File: config.mk
export PLATFORM = asap7
export DESIGN_NAME = alu_arbiter
export DESIGN_NICKNAME = d
export VERILOG_FILES = /design/src/rtl/alu_arbiter.sv
export SDC_FILE = /design/constraint.sdc
export NUM_CORES = 1
export LEC_CHECK = 0
export BUFFER_PORTS_ARGS = -buffer_cell BUFx2_ASAP7_75t_R
export CORE_MARGIN = 1
export CORE_UTILIZATION = 44
export CORNER = TC
export CTS_CLUSTER_DIAMETER = 15
export CTS_CLUSTER_SIZE = 30
export DETAILED_ROUTE_END_ITERATION = 6
export PLACE_DENSITY = 0.73
export SLEW_MARGIN = 0
export SYNTH_ARGS = -nofsm -noshare
export SYNTH_HDL_FRONTEND = slang
export SYNTH_SLANG_ARGS = --single-unit
File: constraint.sdc
# times in ps, capacitances in fF
create_clock -name clk -period 237 [get_ports clk]
set_clock_uncertainty 20 [all_clocks]
set_input_delay 0 -clock clk [delete_from_list [all_inputs] [get_ports clk]]
set_output_delay 0 -clock clk [all_outputs]
set_load 1 [all_outputs]
File: src/rtl/alu_arbiter.sv
// Shares one registered ALU between two requesters; ALU_ARB_FIXED_PRIO_EN selects fixed priority (req0 wins), default round-robin.
// Accept-to-rsp_valid latency ALU_LATENCY+2, one op in flight; rsp_ready low stalls the block and holds off new requests.
module alu_arbiter #(
    parameter int NUMBITS     = 8,
    parameter int ALU_LATENCY = 1
) (
    input  logic               clk,
    input  logic               reset,
    input  logic               req0_valid,
    output logic               req0_ready,
    input  logic [2:0]         req0_opcode,
    input  logic [NUMBITS-1:0] req0_A,
    input  logic [NUMBITS-1:0] req0_B,
    input  logic               req1_valid,
    output logic               req1_ready,
    input  logic [2:0]         req1_opcode,
    input  logic [NUMBITS-1:0] req1_A,
    input  logic [NUMBITS-1:0] req1_B,
    output logic [NUMBITS-1:0] alu_A,
    output logic [NUMBITS-1:0] alu_B,
    output logic [2:0]         alu_opcode,
    input  logic [NUMBITS-1:0] alu_result,
    input  logic               alu_carryout,
    input  logic               alu_overflow,
    input  logic               alu_zero,
    output logic               rsp_valid,
    input  logic               rsp_ready,
    output logic               rsp_id,
    output logic [NUMBITS-1:0] rsp_result,
    output logic               rsp_carryout,
    output logic               rsp_overflow,
    output logic               rsp_zero,
    output logic               busy
);
    localparam int CNT_W = $clog2(ALU_LATENCY + 2);

    typedef enum logic [1:0] {IDLE, EXEC, RESP} state_t;

    state_t           state;
    logic [CNT_W-1:0] cnt;
    logic             id_q;
    logic             any_valid;
    logic             grant_id;

`ifdef ALU_ARB_FIXED_PRIO_EN
    assign grant_id = ~req0_valid;
`else
    logic last_grant;
    // On a tie the requester that did not win last time goes first.
    assign grant_id = (req0_valid && req1_valid) ? ~last_grant : req1_valid;
`endif

    assign any_valid  = req0_valid | req1_valid;
    assign req0_ready = (state == IDLE) && req0_valid && !grant_id;
    assign req1_ready = (state == IDLE) && req1_valid && grant_id;

    // alu_A/B/opcode double as the operand hold registers.
    always_ff @(posedge clk) begin
        if (reset) begin
            state        <= IDLE;
            cnt          <= '0;
            id_q         <= 1'b0;
`ifndef ALU_ARB_FIXED_PRIO_EN
            last_grant   <= 1'b1;
`endif
            alu_A        <= '0;
            alu_B        <= '0;
            alu_opcode   <= '0;
            rsp_valid    <= 1'b0;
            rsp_id       <= 1'b0;
            rsp_result   <= '0;
            rsp_carryout <= 1'b0;
            rsp_overflow <= 1'b0;
            rsp_zero     <= 1'b0;
            busy         <= 1'b0;
        end else begin
            case (state)
                IDLE: begin
                    if (any_valid) begin
                        alu_A      <= grant_id ? req1_A : req0_A;
                        alu_B      <= grant_id ? req1_B : req0_B;
                        alu_opcode <= grant_id ? req1_opcode : req0_opcode;
                        id_q       <= grant_id;
`ifndef ALU_ARB_FIXED_PRIO_EN
                        last_grant <= grant_id;
`endif
                        cnt        <= '0;
                        busy       <= 1'b1;
                        state      <= EXEC;
                    end
                end
                EXEC: begin
                    cnt <= cnt + CNT_W'(1);
                    if (cnt == CNT_W'(ALU_LATENCY)) begin
                        rsp_result   <= alu_result;
                        rsp_carryout <= alu_carryout;
                        rsp_overflow <= alu_overflow;
                        rsp_zero     <= alu_zero;
                        rsp_id       <= id_q;
                        rsp_valid    <= 1'b1;
                        state        <= RESP;
                    end
                end
                RESP: begin
                    if (rsp_ready) begin
                        rsp_valid <= 1'b0;
                        busy      <= 1'b0;
                        state     <= IDLE;
                    end
                end
                default: state <= IDLE;
            endcase
        end
    end
endmodule

## Word level (Yosys, flattened, before mapping)

Cells that the tools add are included.

| cells by class | value |
|---|---|
| multiplexer cells | 15 |
| add/sub/neg operators | 1 |
| eq/ne operators | 6 |
| div/mod/pow operators | 0 |
| magnitude comparators | 0 |
| multipliers | 0 |
| bitwise gates (word level) | 2 |
| shifts and indexed selects | 0 |
| reduce and logical (&&, ||, !) cells | 16 |

Operators by type and width:

| cell | count |
|---|---|
| $mux W8 | 2 |
| $reduce_and A3 Y1 | 3 |
| $mux W2 | 4 |
| $ne A2 B2 Y1 const B | 3 |
| $pmux W2 S3 | 1 |
| $reduce_and A2 Y1 | 3 |
| $reduce_bool A2 Y1 | 3 |
| $logic_and A1 B1 Y1 | 5 |
| $eq A2 B1 Y1 const B | 2 |
| $mux W1 | 4 |
| $pmux W1 S2 | 2 |
| $pmux W2 S2 | 1 |
| $mux W3 | 1 |
| $add A2 B1 Y2 const B | 1 |
| $eq A2 B2 Y1 const B | 1 |
| $logic_not A2 Y1 | 1 |
| $logic_not A1 Y1 | 1 |
| $not A1 Y1 | 1 |
| $or A1 B1 Y1 | 1 |

| storage, ports and cells | value |
|---|---|
| output and inout bits | 35 |
| bits in registers | 39 |
| bits of input ports | 54 |
| memory bits (writable) | 0 |
| memories kept | 0 |
| ROM bits | 0 |
| logic and storage cells | 54 |
| latch bits | 0 |

## Depth between registers and ports, before layout

Gate-level depths: netlist (run 1).

| logic depth | value |
|---|---|
| depth in word-level cells | 4 |
| depth in mapped cells | 6 |
| mapped depth without buffers | 4 |

## Worst setup path after synthesis (run 1)

OpenSTA, ideal clock, no wires.

| timing | value |
|---|---|
| path kind | register to register |
| start | register state[1] |
| end | register rsp_carryout |
| stages on the path, launching flop included | 7 |
| clock period less this slack | 238.6 ps |
| path slack | -1.6 ps |
| arrival | 198.5 ps |
| required time | 196.9 ps |
| path buffers | 2 |
| cells stage by stage | DFFHQNx1 INVx2 OR4x1 BUFx6f BUFx12f NAND2x1 OA211x2 |

| on the way | value |
|---|---|
| cells in the longest elaborated chain, start to end | 2 |

Ends and longest elaborated chain:

| element | RTL line | source |
|---|---|---|
| from (decl) | 39 | `state_t state;` |
| from (signal assigned) | 60 | `state <= IDLE;` |
| from (signal assigned) | 89 | `state <= EXEC;` |
| from (signal assigned) | 101 | `state <= RESP;` |
| $eq A2 B1 Y1 | 77 | `case (state)` |
| $reduce_and A2 Y1 (no source line) | - |  |
| to (signal assigned) | 96 | `rsp_carryout <= alu_carryout;` |
| to (decl) | 30 | `output logic rsp_carryout,` |

No other way between the ends.
A chain may end at the register's enable or synchronous reset.

## Worst setup path after layout (run 1)

| timing | value |
|---|---|
| start | register state[0] |
| end | register rsp_result[6] |

| on the way | value |
|---|---|
| cells in the longest elaborated chain, start to end | 2 |

Ends and longest elaborated chain:

| element | RTL line | source |
|---|---|---|
| $eq A2 B1 Y1 | 77 |  |
| $reduce_and A2 Y1 (no source line) | - |  |
| to (signal assigned) | 95 | `rsp_result <= alu_result;` |
| to (decl) | 29 | `output logic [NUMBITS-1:0] rsp_result,` |

No other way between the ends.

==> results of run 1 <==
-- power groups by stage --
stage | clock [uW] | combinational, uW | sequential, uW
CTS | 106 | 164 | 223
global placement | 0 | 127 | 232
floorplan | 0 | 88.2 | 232
finish | 105 | 186 | 224
detailed placement | 0 | 128 | 232
global route | 111 | 194 | 224
-- path summary, 6_finish.rpt --
kind	slack, ps	to	cells after the start
worst max-delay path	-0.02	rsp_result[6]	5
worst min-delay path	4	rsp_result[5]	5
worst max register to register	-0.02	rsp_result[6]	5
worst min register to register	48	rsp_valid	2
-- through the flow --
stage                     hold slack [ps]  cells
after floorplan                     -7.19    223
after global placement               6.12    366
after detailed placement             6.10    366
after CTS                           -38.6    481
after global routing                0.850    540
final                                4.20    540
-- cells in the final DEF, fill, tap and decap left out, types with 3 or more instances in the layout --
| master | count |
|---|---|
| OR3x1 | 3 |
| AO21x1 | 19 |
| BUFx2 | 252 |
| NAND2x1 | 14 |
| OA211x2 | 12 |
| AND2x2 | 21 |
| BUFx3 | 17 |
| INVx1 | 39 |
| NOR2x1 | 3 |
| DFFHQNx1 | 39 |
| OA21x2 | 46 |
| OR4x1 | 3 |
-- cell families after synthesis --
family | share of synthesized area [%]
and+or+nand+nor | 16.8
DFF | 42.0
AOI/OAI and AO/OA | 29.2
buffers and inverters | 12.0
-- area by class of cell --
type	count	area, um^2
well taps	56	1.63
inverters	40	1.76
flip-flops and latches	39	11.4
repair buffers	266	19.9
fillers	238	10.6
clock buffers	8	0.671
multi-input cells	131	12.8
-- repair_timing --
action,in CTS,in global routing
gates cloned,2,0
setup buffers,4,0
pin swaps,1,3
hold buffers,101,59
endpoints found under the hold margin,38,31
gates resized for setup,1,8
endpoints found under the setup margin,20,20
-- per-layer routing --
metal  vias up  global-route usage (%)  wire length, um
M7           -                       0                0
M6           0                       0                0
M5           0                    4.94               60
M4          61                    3.04               79
M3         218                    17.7              427
M2        1527                    18.3              256
M1        1243                       -                -
-- state kept, by name, summed over array words and instances (netlist names) --
name	count
alu_A	8
alu_B	8
rsp_result	8
alu_opcode	3
cnt	2
state	2
busy	1
id_q	1
last_grant	1
rsp_carryout	1
rsp_id	1
rsp_overflow	1
rsp_valid	1
rsp_zero	1
-- worst max-delay path: stages (launching register included) --
cell and delay, ps:
DFFHQNx1 62, BUFx3 24, OR4x1 38, BUFx10 32, NAND2x1 16, OA211x2 27
-- cells in the mapped netlist --
cell type and count:
AND3x1 2, BUFx3 3, AOI21x1 1, OR3x1 3, BUFx6f 2, OA21x2 44
AO21x1 19, INVx2 1, OA211x2 12, OAI21x1 2, BUFx2 9, AND4x1 1
AND2x2 23, NOR2x1 4, DFFHQNx1 39, OR4x1 3, NAND2x1 14, BUFx12f 1
OR5x1 1, INVx1 39
==> results.txt, run 1 <==
switching component of the power: 142 uW
clock slew at reported path FFs: 36 ps
top-area cell type share of the netlist area: 42.0%
clk root buf: BUFx2
Initial Util: 46.0%
Setup crit start kind: flip-flop
first-pass iteration count of the detailed router: 2
initial DRC count: 42
design area: 48.2 um^2
min cycle time layout: 237 ps
wire length per cell: 1.53 um
failing checks: negative setup slack
worst setup path startpoint: state[0]
part of the cycle the worst path needs: 100%
port bufs: 88
Area contributors post-synth: DFFHQNx1 42%, OA21x2 17%, AND2x2 7.4%
ANT cells: 0
grt total ovfl: 0
Mapped Area: 27.1 um^2
power per cell area: 10700 mW/mm^2
Internal Pwr Total: 373 uW
first-pass GRT wire length: 1140 um
fmax: 4.22 GHz
via count: 3049
Slew Viols, Final: 0
num ports: 89
CP Capture Type: flip-flop
synthesized instance count: 223
total number of H-tree levels: 2
outcome: finished, violations left
CP max FO: 26
vias per cell: 5.65
Max transition margin: 85.2%
Leak: 0.0448 uW
worst slew pin tran: 47.3 ps
Req. time, crit path: 259 ps
latest clock arrival within the worst-skew pair: 53 ps
setup TNS: -0.0168 ps
final core utilization: 82.0%
worst path arrival time: 259 ps
largest net degree at the start of global routing: 27
post-synthesis cell type count: 20
Detail Route Antenna Nets: 0
reg2reg start: state[0]
clk buf depth: 2
Logic pwr share: 36.1%
placed inst area: 34.9 um^2
Net count, final: 537
part of the power in registers: 43.5%
Max-Cap Viols: 0
crit path kind: reg -> reg
Num CTS Buffers: 5
DRC viols: 0
Clk network pwr share: 20.4%
sequential area share after synthesis: 42.0%
Total GRT Usage: 8.98%
Final Hold Viols: 0
vias in the first global route: 2717
switching share of power: 27.5%
share of cells above drive strength 1: 73.8%
routability cong.: 0.532
Die X: 9.84 um
Total Routed Length: 824 um
CTS Sinks: 39
Synth Register Bits: 39
RSZ-0062 raised after global routing: true
die area: 96.9 um^2
cell taking the most area after synthesis: DFFHQNx1
Place WS: 0.685 ps
Yosys Warn Count: 1
Area growth syn-to-layout: 78.1%
Syn Nets: 277
# setup viols final: 1
Pwr Total: 515 uW
std cell rows: 28
worst setup margin: -0.0168 ps
Avg Inst Size Synth: 0.121 um^2
Peak VDD IR: 0.00278 V
Die Height: 9.84 um
post-DP HPWL: 434 um
type of the most critical hold path: in -> reg
Hold Crit Start: alu_result[5]
total core area: 58.8 um^2
TritonCTS clock tree: built
Note: power is estimated with default switching activity, not from simulation.
==> run 2: changes to the inputs <==
--- a/config.mk
+++ b/config.mk
@@ -7,12 +7,12 @@
 export LEC_CHECK = 0
 export BUFFER_PORTS_ARGS = -buffer_cell BUFx2_ASAP7_75t_R
 export CORE_MARGIN = 1
-export CORE_UTILIZATION = 44
+export CORE_UTILIZATION = 49
 export CORNER = TC
 export CTS_CLUSTER_DIAMETER = 15
 export CTS_CLUSTER_SIZE = 30
 export DETAILED_ROUTE_END_ITERATION = 6
-export PLACE_DENSITY = 0.73
+export PLACE_DENSITY = 0.77
 export SLEW_MARGIN = 0
 export SYNTH_ARGS = -nofsm -noshare
 export SYNTH_HDL_FRONTEND = slang
==> constraint.sdc (replaced) <==
# times in ps, capacitances in fF
create_clock -name clk -period 223 [get_ports clk]
set_clock_uncertainty 20 [all_clocks]
set_input_delay 0 -clock clk [delete_from_list [all_inputs] [get_ports clk]]
set_output_delay 0 -clock clk [all_outputs]
set_load 1 [all_outputs]
==> results.txt, run 2 (same netlist as run 1, synthesis figures left out) <==
outcome: finished, violations left
type of the most critical hold path: in -> reg
total number of H-tree levels: 2
Initial Util: 50.2%
vias in the first global route: 2832
min cycle time layout: 241 ps
power per cell area: 11600 mW/mm^2
Die Height: 9.43 um
routability cong.: 0.517
first-pass iteration count of the detailed router: 4
num ports: 89
most frequent cells in the layout: 252 x BUFx2, 46 x OA21x2, 39 x INVx1, 39 x DFFHQNx1, 21 x AND2x2
grt total ovfl: 0
Largest stage delay, worst path: 69 ps
# setup viols final: 38
ANT cells: 0
TritonCTS clock tree: built
clk root buf: BUFx2
worst path arrival time: 266 ps
share of cells above drive strength 1: 73.8%
port bufs: 88
wire length per cell: 2.01 um
Setup crit start kind: flip-flop
CTS Sinks: 39
worst slew pin tran: 48.2 ps
CP Capture Type: flip-flop
Leak: 0.0461 uW
CP max FO: 7
vias per cell: 6.05
Net count, final: 542
most used cell, CP: BUFx6f
fmax: 4.15 GHz
largest registers: alu_A (8), alu_B (8), rsp_result (8)
post-DP HPWL: 427 um
Final Hold Viols: 0
Req. time, crit path: 248 ps
clk buf depth: 2
worst setup margin: -17.9 ps
setup TNS: -503 ps
initial DRC count: 44
Total Routed Length: 1090 um
critical path's top delay family: flip-flops
CP Cell Sequence: AND2x2, BUFx6f, OAI21x1, BUFx6f, AO21x1, OA21x2
largest net degree at the start of global routing: 21
Total GRT Usage: 10.9%
crit path kind: reg -> reg
slowest cell on the critical path: DFFHQNx1
via count: 3284
Max transition margin: 84.9%
first-pass GRT wire length: 1220 um
Non-Filler Instances: 543
DP Cell Count: 365
latest clock arrival within the worst-skew pair: 55 ps
commonest non-fill, non-tap cell in the layout: BUFx2
Die X: 9.43 um
Buffers & Inverters on Critical Path: 2
failing checks: negative setup slack
Num CTS Buffers: 5
std cell rows: 27
Area growth syn-to-layout: 80.3%
Peak VDD IR: 0.00374 V
total core area: 53.9 um^2
part of the cycle the worst path needs: 108%
Detail Route Antenna Nets: 0
RSZ-0062 raised after global routing: true
Slew Viols, Final: 0
DRC viols: 0
die area: 88.9 um^2
Max-Cap Viols: 0
clock slew at reported path FFs: 39 ps
## run 2: changes by cell type in the layout (fill, tap and decap cells not counted)
cell    previous run  this run
BUFx6f             2         9
BUFx10             1         0
BUFx3             17        16
NOR2x1             3         4
NOR2x2             1         0
## run 2: per-layer routing
layer | share of wire (%) | global-route usage, % | routed length, um
M4 | 12 | 3.49 | 129
M3 | 54 | 23.1 | 587
M6 | 0 | 0 | 0
M5 | 4.9 | 4.87 | 53
M2 | 29 | 21.3 | 319
M7 | 0 | 0 | 0
## run 2: what timing repair did
item	4_1_cts	5_1_grt
setup buffers	5	1
pin swaps	12	16
endpoints found under the setup margin	38	38
resized for setup	5	6
hold buffers	102	57
endpoints found under the hold margin	38	31
gates cloned	3	2
## run 2: worst min-delay path, stage by stage
cell and delay [ps]:
BUFx2 15, BUFx2 17, BUFx2 17, BUFx2 17, OA211x2 30
## run 2: power by group
part | total, uW | switching [uW] | internal [uW]
logic | 209 | 83.4 | 126
registers | 239 | 8.59 | 230
clock network | 116 | 73.1 | 43.4
total | 564 | 165 | 399
## run 2: layout make-up
cell class | count | area (um^2)
sequential | 39 | 11.4
timing repair buffer | 271 | 20.6
clock buffer | 8 | 0.671
fill | 165 | 5.13
multi-input combinational | 131 | 12.8
inverter | 40 | 1.76
tap | 54 | 1.57
## run 2: per-stage QoR
step | setup slack [ps] | total power [uW] | hold slack (ps) | cell area, um^2 | utilization [%]
final | -17.9 | 564 | 1.41 | 48.8 | 90.5
after global routing | -24.4 | 574 | -0.295 | 48.8 | 90.5
after CTS | -12.0 | 526 | -37.0 | 44.2 | 82.0
after detailed placement | -14.1 | 385 | 6.98 | 35.1 | 65.1
after global placement | -12.2 | 384 | 7.28 | 35.1 | 65.1
after floorplan | -14.7 | 342 | -7.19 | 27.2 | -
## run 2: final timing paths
kind                                    start             to  slack [ps]  depth (start not counted)
worst min-delay path            alu_result[7]  rsp_result[7]           1                          5
worst min register to register      rsp_valid      rsp_valid          50                          2
worst max register to register       state[1]       alu_A[3]         -18                          6
worst max-delay path                 state[1]       alu_A[3]         -18                          6
